==> src/rtl/sram_fsm_ctrl_if.sv <==
// ============================================================================
// sram_fsm_ctrl_if : request/response bundle between a master and sram_fsm_ctrl
// Revision: 1.0
// ============================================================================
`default_nettype none

interface sram_fsm_ctrl_if #(
    parameter int DATA_W = 8,
    parameter int ADDR_W = 3
);
    logic              op;
    logic              select;
    logic [ADDR_W-1:0] adr;
    logic [DATA_W-1:0] in;
    logic              ready;
    logic              valid;
    logic              rw;
    logic              err;
    logic [2:0]        state;
    logic [DATA_W-1:0] out;

    modport master (
        output op, select, adr, in,
        input  ready, valid, rw, err, state, out
    );

    modport slave (
        input  op, select, adr, in,
        output ready, valid, rw, err, state, out
    );
endinterface

`default_nettype wire

==> src/rtl/sram_fsm_ctrl.sv <==
// ============================================================================
// sram_fsm_ctrl : single-port SRAM with access FSM, written tracking and an
//                 optional post-reset clear sweep (macro SRAM_INIT_CLEAR_EN).
// Revision: 1.0
// ============================================================================
`default_nettype none

module sram_fsm_ctrl #(
    parameter int DATA_W = 8,
    parameter int ADDR_W = 3
) (
    input  logic            clk,
    input  logic            rst_n,
    sram_fsm_ctrl_if.slave  bus
);
    localparam int DEPTH = 1 << ADDR_W;

    // Low two bits match the legacy AB state outputs.
    typedef enum logic [2:0] {
        ST_HOLD  = 3'b000,
        ST_WRITE = 3'b001,
        ST_READ  = 3'b010,
        ST_IDLE  = 3'b011,
        ST_CLEAR = 3'b100
    } state_t;

`ifdef SRAM_INIT_CLEAR_EN
    localparam state_t RESET_STATE = ST_CLEAR;
`else
    localparam state_t RESET_STATE = ST_IDLE;
`endif

    state_t             state_q,   state_d;
    logic [ADDR_W-1:0]  adr_q,     adr_d;
    logic [DATA_W-1:0]  din_q,     din_d;
    logic [DATA_W-1:0]  out_q,     out_d;
    logic               valid_q,   valid_d;
    logic               rw_q,      rw_d;
    logic               err_q,     err_d;
    logic [DEPTH-1:0]   written_q, written_d;
`ifdef SRAM_INIT_CLEAR_EN
    logic [ADDR_W-1:0]  clr_adr_q, clr_adr_d;
`endif

    logic               mem_we;
    logic [ADDR_W-1:0]  mem_wadr;
    logic [DATA_W-1:0]  mem_wdata;
    logic [DATA_W-1:0]  mem [DEPTH];

    always_comb begin
        state_d   = state_q;
        adr_d     = adr_q;
        din_d     = din_q;
        out_d     = out_q;
        valid_d   = 1'b0;
        rw_d      = rw_q;
        err_d     = 1'b0;
        written_d = written_q;
        mem_we    = 1'b0;
        mem_wadr  = adr_q;
        mem_wdata = din_q;
`ifdef SRAM_INIT_CLEAR_EN
        clr_adr_d = clr_adr_q;
`endif
        case (state_q)
            ST_IDLE, ST_HOLD: begin
                if (bus.select) begin
                    adr_d   = bus.adr;
                    din_d   = bus.in;
                    rw_d    = bus.op;
                    state_d = bus.op ? ST_WRITE : ST_READ;
                end else begin
                    state_d = ST_IDLE;
                end
            end
            ST_WRITE: begin
                mem_we            = 1'b1;
                written_d[adr_q]  = 1'b1;
                valid_d           = 1'b1;
                state_d           = ST_HOLD;
            end
            ST_READ: begin
                out_d   = mem[adr_q];
                err_d   = ~written_q[adr_q];
                valid_d = 1'b1;
                state_d = ST_HOLD;
            end
`ifdef SRAM_INIT_CLEAR_EN
            ST_CLEAR: begin
                mem_we               = 1'b1;
                mem_wadr             = clr_adr_q;
                mem_wdata            = '0;
                written_d[clr_adr_q] = 1'b1;
                clr_adr_d            = clr_adr_q + ADDR_W'(1);
                if (clr_adr_q == ADDR_W'(DEPTH - 1)) begin
                    state_d = ST_IDLE;
                end
            end
`endif
            default: state_d = ST_IDLE;
        endcase
    end

    always_ff @(posedge clk or negedge rst_n) begin
        if (!rst_n) begin
            state_q   <= RESET_STATE;
            adr_q     <= '0;
            din_q     <= '0;
            out_q     <= '0;
            valid_q   <= 1'b0;
            rw_q      <= 1'b0;
            err_q     <= 1'b0;
            written_q <= '0;
`ifdef SRAM_INIT_CLEAR_EN
            clr_adr_q <= '0;
`endif
        end else begin
            state_q   <= state_d;
            adr_q     <= adr_d;
            din_q     <= din_d;
            out_q     <= out_d;
            valid_q   <= valid_d;
            rw_q      <= rw_d;
            err_q     <= err_d;
            written_q <= written_d;
`ifdef SRAM_INIT_CLEAR_EN
            clr_adr_q <= clr_adr_d;
`endif
        end
    end

    // Array is not reset; an async reset forces the state away from WRITE,
    // so a write in flight is dropped.
    always_ff @(posedge clk) begin
        if (mem_we) begin
            mem[mem_wadr] <= mem_wdata;
        end
    end

    assign bus.ready = (state_q == ST_IDLE) || (state_q == ST_HOLD);
    assign bus.valid = valid_q;
    assign bus.rw    = rw_q;
    assign bus.err   = err_q;
    assign bus.state = state_q;
    assign bus.out   = out_q;

endmodule

`default_nettype wire

==> src/flat_wrapper.sv <==
// flat-port wrapper written by rule: the top's interface ports become plain ports
module sram_fsm_ctrl_flat 
#(
    parameter int DATA_W = 8,
    parameter int ADDR_W = 3
)
  (clk, rst_n, bus_op, bus_select, bus_adr, bus_in, bus_ready, bus_valid, bus_rw, bus_err, bus_state, bus_out);
  sram_fsm_ctrl_if #(.DATA_W(DATA_W), .ADDR_W(ADDR_W)) bus_i ();
  input  logic clk;
  input  logic rst_n;
  input wire logic [$bits(bus_i.op)-1:0] bus_op;
  input wire logic [$bits(bus_i.select)-1:0] bus_select;
  input wire logic [$bits(bus_i.adr)-1:0] bus_adr;
  input wire logic [$bits(bus_i.in)-1:0] bus_in;
  output wire logic [$bits(bus_i.ready)-1:0] bus_ready;
  output wire logic [$bits(bus_i.valid)-1:0] bus_valid;
  output wire logic [$bits(bus_i.rw)-1:0] bus_rw;
  output wire logic [$bits(bus_i.err)-1:0] bus_err;
  output wire logic [$bits(bus_i.state)-1:0] bus_state;
  output wire logic [$bits(bus_i.out)-1:0] bus_out;
  assign bus_i.op = bus_op;
  assign bus_i.select = bus_select;
  assign bus_i.adr = bus_adr;
  assign bus_i.in = bus_in;
  assign bus_ready = bus_i.ready;
  assign bus_valid = bus_i.valid;
  assign bus_rw = bus_i.rw;
  assign bus_err = bus_i.err;
  assign bus_state = bus_i.state;
  assign bus_out = bus_i.out;
  sram_fsm_ctrl #(.DATA_W(DATA_W), .ADDR_W(ADDR_W)) u_core (.clk(clk), .rst_n(rst_n), .bus(bus_i));
endmodule
==> config.mk <==
export PLATFORM = ihp-sg13g2
export DESIGN_NAME = sram_fsm_ctrl_flat
export DESIGN_NICKNAME = d
export VERILOG_FILES = /design/src/rtl/sram_fsm_ctrl_if.sv /design/src/rtl/sram_fsm_ctrl.sv /design/src/flat_wrapper.sv
export SDC_FILE = /design/constraint.sdc
export NUM_CORES = 1
export LEC_CHECK = 0
export BUFFER_PORTS_ARGS = -buffer_cell sg13g2_buf_4
export CAP_MARGIN = 20
export CORE_ASPECT_RATIO = 0.8
export CORE_MARGIN = 18
export CORE_UTILIZATION = 55
export CTS_BUF_LIST = sg13g2_buf_4 sg13g2_buf_8
export CTS_CLUSTER_SIZE = 4
export DETAILED_ROUTE_END_ITERATION = 7
export MAX_ROUTING_LAYER = Metal4
export PLACE_DENSITY = 0.78
export SKIP_CTS_REPAIR_TIMING = 1
export SYNTH_ARGS = -nofsm -noshare
export SYNTH_HDL_FRONTEND = slang
export SYNTH_SLANG_ARGS = --single-unit
==> constraint.sdc <==
create_clock -name clk -period 2.7 [get_ports clk]
set_clock_uncertainty 0.2 [all_clocks]
set_input_delay 0.135 -clock clk [delete_from_list [all_inputs] [get_ports clk]]
set_output_delay 0.135 -clock clk [all_outputs]
set_load 0.01 [all_outputs]
==> metrics.md, run 1 <==
| Metric | Value |
|---|---|
| Status | `finished with violations` |
| Failing checks | `fanout limit` |
| Placeable Area | `0.0141 mm²` |
| Layout net count | `485` |
| Reg clk slew, reported paths | `0.04 ns` |
| Chip Width | `170 µm` |
| Most area-consuming cells after synthesis | `dfrbpq_1 60%, mux2_1 21%, mux4_1 2.9%` |
| Critical Path RT | `2.71 ns` |
| IO Count | `30` |
| CP endpoint kind | `flop` |
| DRC Markers | `0` |
| CTS Sinks | `96` |
| Commonest non-fill, non-tap cell in the layout | `dfrbpq_1` |
| Total GRT Usage | `0.107` |
| Clock latency on the worst-skew pair | `0.34 ns` |
| DRT Metal2 WL | `6.86 mm` |
| CTS Buf Count | `17` |
| Final setup violation count | `0` |
| Post-Syn Area | `0.00787 mm²` |
| DR vias | `2758` |
| Placed Cells | `435` |
| Port bufs | `28` |
| Gr ovfl total | `0` |
| Syn avg cell area | `23.9 µm²` |
| Startpoint types | `flop` |
| Vias in the first global route | `2923` |
| Number of antenna violations at the first check in global routing | `0` |
| ANT cells | `0` |
| Share of cells above drive strength 1 | `0.124` |
| Total wire length | `13.2 mm` |
| Fmax | `569 MHz` |
| Syn. warnings | `1` |
| Die area | `0.0243 mm²` |
| WL Metal4 | `365 µm` |
| # Taps | `0` |
| Final Cycle Share | `0.651` |
| Min cycle time layout | `1.76 ns` |
| Yosys reg bits | `96` |
| Sum Neg Setup Slack | `0 ns` |
| Pins over their fanout limit | `1` |
| RSZ-0062 raised after global routing | `false` |
| Vias per cell | `5.89` |
| Max Root-Sink Buffers | `2` |
| Reg2Reg Launch Point | `u_core.adr_q[0]$_DFFE_PN0P_` |
| CTS root buffer | `buf_4` |
| Worst EP arrival | `1.77 ns` |
| Final hold violations | `0` |
| Power per cell area | `588 mW/mm²` |
| Leakage | `0.360 µW` |
| Utilization after layout | `0.666` |
| First DRT Iteration DRCs | `188` |
| Syn Inst Count | `329` |
| Rel. slew slack | `0.809` |
| Peak VDD IR | `5.40 mV` |
| CTS tree | `built` |
| Final HPWL DP | `9.43 mm` |
| Seq/Total Area, Yosys | `0.598` |
| Initial DRT Pass Iterations | `4` |
| Initial Utilization | `0.557` |
| Number of nets with antenna violations after routing | `0` |
| WL per Instance | `28.2 µm` |
| WS Path Type | `flop to flop` |
| Synth area leader | `dfrbpq_1` |
| Setup slack, reg-to-reg | `0.94 ns` |
| R2R depth | `8` |
| Most frequent cells in the layout | `96 x dfrbpq_1, 91 x mux2_1, 64 x tiehi` |
| Routed wl Metal3 | `5.96 mm` |
| Die height | `143 µm` |
| Non-Filler Instances | `468` |
| First-pass GRT wire length | `20.2 mm` |
| Worst-path maximum fanout | `8` |
| Yosys cell types | `29` |
| Reg2reg end | `u_core.bus.out[2]$_DFFE_PN0P_` |
| Worst-margin pin slew | `0.479 ns` |
| Pin count of the biggest net entering global routing | `17` |
| Share of the synthesized area in the top cell type | `0.598` |
| Final Max Tran Viols | `0` |
| Area delta synth->final | `19.6%` |
| Placer Congestion | `0.561` |
| H-Tree Depth | `4` |
| Worst hold path type | `input port to async pin` |
| FP Rows | `28` |
| Max Cap Viol | `0` |
-- worst max-delay path by stage --
stage	startpoint	cells past startpoint	slack, ns	to
after floorplan	u_core.bus.state[1]$_DFF_PN1_	6	1.57	u_core.din_q[0]$_DFFE_PN0P_
after global placement	u_core.adr_q[0]$_DFFE_PN0P_	8	1.02	u_core.bus.out[2]$_DFFE_PN0P_
after detailed placement	u_core.adr_q[0]$_DFFE_PN0P_	8	0.97	u_core.bus.out[2]$_DFFE_PN0P_
after CTS	u_core.adr_q[0]$_DFFE_PN0P_	8	0.95	u_core.bus.out[2]$_DFFE_PN0P_
after global routing	u_core.adr_q[0]$_DFFE_PN0P_	8	0.81	u_core.bus.out[2]$_DFFE_PN0P_
final	u_core.adr_q[0]$_DFFE_PN0P_	8	0.94	u_core.bus.out[2]$_DFFE_PN0P_
-- flip-flops by register name (all words and copies together), names as in the netlist, 2 cells and up --
signal,flops
u_core.mem,64
u_core.din_q,8
u_core.written_q,8
u_core.bus.out,8
u_core.bus.state,2
u_core.adr_q,3
-- routing by layer --
metal   part of all wire  vias to the layer above  track usage
Metal1                 -                     1440            -
Metal5                 0                        -            -
Metal2              0.52                     1252        0.191
Metal3              0.45                       66        0.125
Metal4             0.028                        0            0
-- cells in the mapped netlist --
cell / n
nand2_1: 8
tiehi: 1
o21ai_1: 4
buf_4: 3
nor2b_2: 2
nor2_2: 6
buf_1: 11
mux2_1: 91
and3_1: 1
a21o_1: 4
or2_1: 9
nor2_1: 4
nand3_1: 3
mux4_1: 6
inv_2: 1
nand3b_1: 2
nand2b_2: 2
a221oi_1: 2
a22oi_1: 11
inv_1: 13
nand2b_1: 7
nor2b_1: 12
a21oi_1: 16
nand2_2: 2
buf_2: 7
buf_8: 3
dfrbpq_1: 96
nor3_1: 1
tielo: 1
-- cells by family after synthesis --
group / synth area share
buffers and inverters: 0.0426
multiplexers: 0.239
flip-flops: 0.598
AO/OA/AOI/OAI: 0.0484
AND/OR/NAND/NOR: 0.0708
other: 0.00184
-- layout make-up --
class / count / area, µm²
inverter: 14 / 78.0
multi-input combinational: 193 / 2820
tie: 65 / 472
timing repair buffer: 83 / 951
fill: 642 / 4710
clock buffer: 17 / 392
sequential: 96 / 4700
-- stage by stage --
step           setup WS (ns)  total power [µW]  instance area (µm²)  hold WS, ns
6_report               0.941              5540                 9410      0.00263
5_1_grt                0.808              5830                 9410     -0.00472
4_1_cts                0.953              5510                 9150       -0.249
3_5_place_dp           0.968              4720                 8760       0.0867
3_3_place_gp            1.02              4670                 8760       0.0795
2_1_floorplan           1.57              4280                 8330       0.0157
-- worst max-delay path, stage by stage (launching register included) --
cell	delay, ns
dfrbpq_1	0.20
buf_1	0.15
buf_1	0.15
buf_1	0.22
buf_1	0.19
buf_1	0.16
a21oi_1	0.09
mux4_1	0.20
a22oi_1	0.08
-- report_power, final --
group | internal, µW | switching, µW | total, µW
combinational | 949 | 702 | 1650
clock | 448 | 339 | 787
sequential | 2860 | 243 | 3100
(Power assumes the default switching activity.)
==> inputs of run 2 (changes only) <==
clock period = 1.8 ns   (was 2.7 ns; I/O delays follow)
==> run 2 against run 1 <==
The flow still finishes with violations (fanout limit). Sequential power increased by 50%. First-iteration DRC count decreased by 25%. Via count decreased by 0.73%. Fmax increased by 15%. Non-clock buffer count unchanged. Count of clock-buffer cells in the layout unchanged. Largest cell class unchanged.
==> metrics.md, run 2 (same netlist as run 1, synthesis figures left out) <==
| Metric | Value |
|---|---|
| Gr ovfl total | `0` |
| Status | `finished with violations` |
| Fillers | `630` |
| Register name with the most flops | `u_core.mem` |
| Vias per cell | `5.85` |
| Min cycle time layout | `1.53 ns` |
| DRC Markers | `0` |
| Chip Width | `170 µm` |
| Clock share of power | `0.141` |
| Final Cycle Share | `0.851` |
| Critical Path RT | `1.82 ns` |
| Reg area | `0.00470 mm²` |
| Combinational Power Share | `0.299` |
| Sequential fraction of design power | `0.560` |
| Port bufs | `28` |
| H-Tree Depth | `4` |
| NetSw | `1930 µW` |
| Number of nets with antenna violations after routing | `0` |
| Die area | `0.0243 mm²` |
| ANT cells | `0` |
| Worst hold path type | `flop to flop` |
| Placer Congestion | `0.558` |
| Peak VDD IR | `8.98 mV` |
| Worst-margin pin slew | `0.266 ns` |
| WS Path Type | `flop to flop` |
| Area delta synth->final | `20.0%` |
| Sum Neg Setup Slack | `0 ns` |
| Utilization after layout | `0.669` |
| Worst EP arrival | `1.55 ns` |
| Crit path buf inv count | `1` |
| Final hold violations | `0` |
| Initial DRT Pass Iterations | `4` |
| Commonest non-fill, non-tap cell in the layout | `dfrbpq_1` |
| CTS Buf Count | `17` |
| Worst-path cell chain | `nand2b_2 > nor2b_2 > nand2_2 > mux2_1 > dlygate4sd3_1` |
| Pins over their fanout limit | `1` |
| Most frequent cells in the layout | `96 x dfrbpq_1, 91 x mux2_1, 64 x tiehi` |
| Slowest-stage cell, CP | `dlygate4sd3_1` |
| Total GRT Usage | `0.108` |
| Max stage delay on crit path | `0.37 ns` |
| Final HPWL DP | `9.71 mm` |
| Clock latency on the worst-skew pair | `0.34 ns` |
| First-pass GRT wire length | `20.5 mm` |
| Rel. slew slack | `0.894` |
| Crit path max-delay family | `simple AND/OR/NAND/NOR gates` |
| Reg clk slew, reported paths | `0.03 ns` |
| Area of the multi-input gates | `0.00282 mm²` |
| Setup WS pre-CTS | `0.315 ns` |
| # Taps | `0` |
| Layout net count | `485` |
| CP endpoint kind | `flop` |
| Pin count of the biggest net entering global routing | `17` |
| CTS tree | `built` |
| DR vias | `2738` |
| Placeable Area | `0.0141 mm²` |
| Failing checks | `fanout limit` |
| Fmax | `653 MHz` |
| Vias in the first global route | `2933` |
| Max Cap Viol | `0` |
| Number of antenna violations at the first check in global routing | `0` |
| Leakage | `0.359 µW` |
| Final Max Tran Viols | `0` |
| Final setup violation count | `0` |
| Share of cells above drive strength 1 | `0.139` |
| FP Rows | `28` |
| RSZ-0062 raised after global routing | `false` |
| Non-Filler Instances | `468` |
| Max Root-Sink Buffers | `2` |
| Power per cell area | `881 mW/mm²` |
| Total wire length | `13.1 mm` |
| Worst-path maximum fanout | `7` |
| CTS Sinks | `96` |
| Pint | `6390 µW` |
| Worst setup margin | `0.268 ns` |
| Max reg flops | `64` |
| CTS root buffer | `buf_4` |
| Die height | `143 µm` |
| WL per Instance | `28.1 µm` |
| IO Count | `30` |
| Startpoint types | `flop` |
| Placed Cells | `434` |
| First DRT Iteration DRCs | `141` |
| Switch share | `0.232` |
| Initial Utilization | `0.557` |
[run 2: final timing paths]
kind | startpoint | slack (ns) | depth (start not counted) | to
worst max-delay path | u_core.bus.state[1]$_DFF_PN1_ | 0.27 | 5 | u_core.din_q[1]$_DFFE_PN0P_
worst min-delay path | u_core.bus.out[3]$_DFFE_PN0P_ | 0.10 | 2 | u_core.bus.out[3]$_DFFE_PN0P_
min in group asynchronous | rst_n | 0.12 | 2 | u_core.written_q[4]$_DFFE_PN0P_
worst max register to register | u_core.bus.state[1]$_DFF_PN1_ | 0.27 | 5 | u_core.din_q[1]$_DFFE_PN0P_
max in group asynchronous | rst_n | 0.95 | 3 | u_core.bus.out[5]$_DFFE_PN0P_
worst min register to register | u_core.bus.out[3]$_DFFE_PN0P_ | 0.10 | 2 | u_core.bus.out[3]$_DFFE_PN0P_
[run 2: area by class of cell]
cell class                 count  area share
timing repair buffer          83       0.104
inverter                      14     0.00826
sequential                    96       0.498
tie                           65      0.0499
multi-input combinational    193       0.298
clock buffer                  17      0.0415
[run 2: stage by stage]
stage	power [µW]	cell area (µm²)	hold slack, ns
final	8330	9450	0.104
after global routing	8750	9450	0.103
after CTS	8300	9170	-0.286
after detailed placement	7110	8780	0.0705
after global placement	7040	8780	0.0577
after floorplan	6420	8330	-0.0293
[run 2: layer usage]
metal / global-route usage / wire [µm]
Metal4: 0 / 147
Metal3: 0.123 / 5750
Metal5: - / 0
Metal2: 0.196 / 7240
[run 2: power groups by stage]
stage                     logic (µW)  clock network [µW]  registers [µW]
final                           2490                1170            4660
after global routing            2720                1280            4750
after CTS                       2450                1190            4670
after detailed placement        2420                   0            4690
after global placement          2370                   0            4670
after floorplan                 1880                   0            4550
[run 2: worst reg2reg max path, delay by kind of cell (launching register included)]
family	cells	stage delay, ns
DFF	1	0.19
and+or+nand+nor	3	0.49
buffers and inverters	1	0.37
muxes	1	0.16
==> inputs of run 3 (changes only) <==
CORE_ASPECT_RATIO = unset   (was 0.8)
GPL_TIMING_DRIVEN = 0   (was unset)
==> run 3 against run 2 <==
The flow still finishes with violations (fanout limit). Die area decreased by 0.22%. Global-route usage rose by 0.96 points. Setup slack lost 0.20 ns. Count of clock-buffer cells in the layout unchanged. Worst hold slack got worse by 0.0038 ns. Non-clock buffer count increased by 20. Final cell count grew 4.3%. Critical path type unchanged. Critical endpoint is now u_core.bus.out[6]$_DFFE_PN0P_. Highest routed layer unchanged.
==> metrics.md, run 3 (same netlist as run 1, synthesis figures left out) <==
| Metric | Value |
|---|---|
| Status | `finished with violations` |
| Failing checks | `fanout limit` |
| Placeable Area | `0.0139 mm²` |
| Final setup violation count | `0` |
| WL Metal4 | `674 µm` |
| Sum Neg Setup Slack | `0 ns` |
| Die area | `0.0242 mm²` |
| Min cycle time layout | `1.73 ns` |
| # Taps | `0` |
| Register name with the most flops | `u_core.mem` |
| Startpoint types | `flop` |
| CTS tree | `built` |
| Routed wl Metal3 | `6.02 mm` |
| Fmax | `577 MHz` |
| Total wire length | `14.6 mm` |
| Final Max Tran Viols | `0` |
| DRT Metal2 WL | `7.86 mm` |
| CTS root buffer | `buf_4` |
| Number of nets with antenna violations after routing | `0` |
| Pins over their fanout limit | `1` |
| IO Count | `30` |
| First-pass GRT wire length | `22.0 mm` |
| WS Path Type | `flop to flop` |
| CTS Sinks | `96` |
| Worst hold path type | `flop to flop` |
| Worst-path maximum fanout | `8` |
| Die height | `156 µm` |
| Worst EP arrival | `1.74 ns` |
| Power per cell area | `885 mW/mm²` |
| CP endpoint kind | `flop` |
| Max reg flops | `64` |
| Peak VDD IR | `11.0 mV` |
| First DRT Iteration DRCs | `175` |
| Most frequent cells in the layout | `96 x dfrbpq_1, 91 x mux2_1, 64 x tiehi` |
| Vias per cell | `5.91` |
| Placer Congestion | `0.558` |
| Number of antenna violations at the first check in global routing | `0` |
| Final HPWL DP | `10.6 mm` |
| Final Cycle Share | `0.962` |
| Pin count of the biggest net entering global routing | `17` |
| Hold Slack | `0.100 ns` |
| Setup WS pre-CTS | `-0.141 ns` |
| Share of cells above drive strength 1 | `0.166` |
| Leakage | `0.340 µW` |
| Critical Path RT | `1.81 ns` |
| WL per Instance | `29.8 µm` |
| H-Tree Depth | `4` |
| Worst-margin pin slew | `0.331 ns` |
| Reg clk slew, reported paths | `0.04 ns` |
| Initial DRT Pass Iterations | `4` |
| Max Cap Viol | `0` |
| Rel. slew slack | `0.868` |
| FP Rows | `31` |
| Vias in the first global route | `3013` |
| Port bufs | `28` |
| Gr ovfl total | `0` |
| Dpl cell area | `0.00899 mm²` |
| Area delta synth->final | `22.9%` |
| ANT cells | `0` |
| Post-route design area | `0.00967 mm²` |
| Commonest non-fill, non-tap cell in the layout | `dfrbpq_1` |
| Layout net count | `505` |
| Chip Width | `156 µm` |
| Initial Utilization | `0.564` |
| DRC Markers | `0` |
| Total GRT Usage | `0.117` |
| CTS Buf Count | `17` |
| Max Root-Sink Buffers | `2` |
| DR vias | `2885` |
| Final hold violations | `0` |
| RSZ-0062 raised after global routing | `false` |
| Clock latency on the worst-skew pair | `0.34 ns` |
| Worst setup margin | `0.0684 ns` |
-- run 3: cell types whose count changed in the layout (fill, tap and decap cells not counted), sizes merged --
cell / previous run / this run
buf: 83 / 104
dlygate4sd3: 17 / 16
-- run 3: critical path, cell delays in order (launching register included) --
cell      delay, ns
dfrbpq_1       0.17
buf_4          0.09
buf_2          0.16
buf_4          0.15
buf_2          0.17
buf_2          0.14
buf_1          0.21
nor2b_1        0.16
a21oi_1        0.08
a22oi_1        0.07
-- run 3: final cells by class --
cell class / count / area [µm²]
Timing Repair Buffer: 79 / 951
Multi-Input combinational cell: 193 / 2820
Fill cell: 611 / 4280
Clock buffer: 17 / 392
Buffer: 24 / 258
Inverter: 14 / 78.0
Tie cell: 65 / 472
Sequential cell: 96 / 4700
-- run 3: where the power goes --
group          switching (µW)  internal [µW]
combinational            1210           1570
clock                     492            670
sequential                321           4290
-- run 3: path summary, 6_finish.rpt --
kind | startpoint | to | slack, ns | cells past startpoint
max | u_core.adr_q[0]$_DFFE_PN0P_ | u_core.bus.out[6]$_DFFE_PN0P_ | 0.07 | 9
min | u_core.bus.out[3]$_DFFE_PN0P_ | u_core.bus.out[3]$_DFFE_PN0P_ | 0.10 | 2
max reg2reg | u_core.adr_q[0]$_DFFE_PN0P_ | u_core.bus.out[6]$_DFFE_PN0P_ | 0.07 | 9
min reg2reg | u_core.bus.out[3]$_DFFE_PN0P_ | u_core.bus.out[3]$_DFFE_PN0P_ | 0.10 | 2
max in group asynchronous | rst_n | u_core.bus.out[2]$_DFFE_PN0P_ | 0.76 | 4
min in group asynchronous | rst_n | u_core.bus.out[5]$_DFFE_PN0P_ | 0.31 | 3
-- run 3: stage by stage --
step           power, µW  std cells   util
6_report            8560        488  0.693
5_1_grt             8970        488  0.693
4_1_cts             8520        472  0.672
3_5_place_dp        7350        455  0.644
3_3_place_gp        7090        420  0.626
2_1_floorplan       6420        392      -
-- run 3: metal layers --
layer	vias to the layer above	global-route usage	part of all wire
Metal1	1478	-	-
Metal2	1325	0.217	0.54
Metal3	82	0.127	0.41
Metal4	0	0.00493	0.046
Metal5	-	-	0
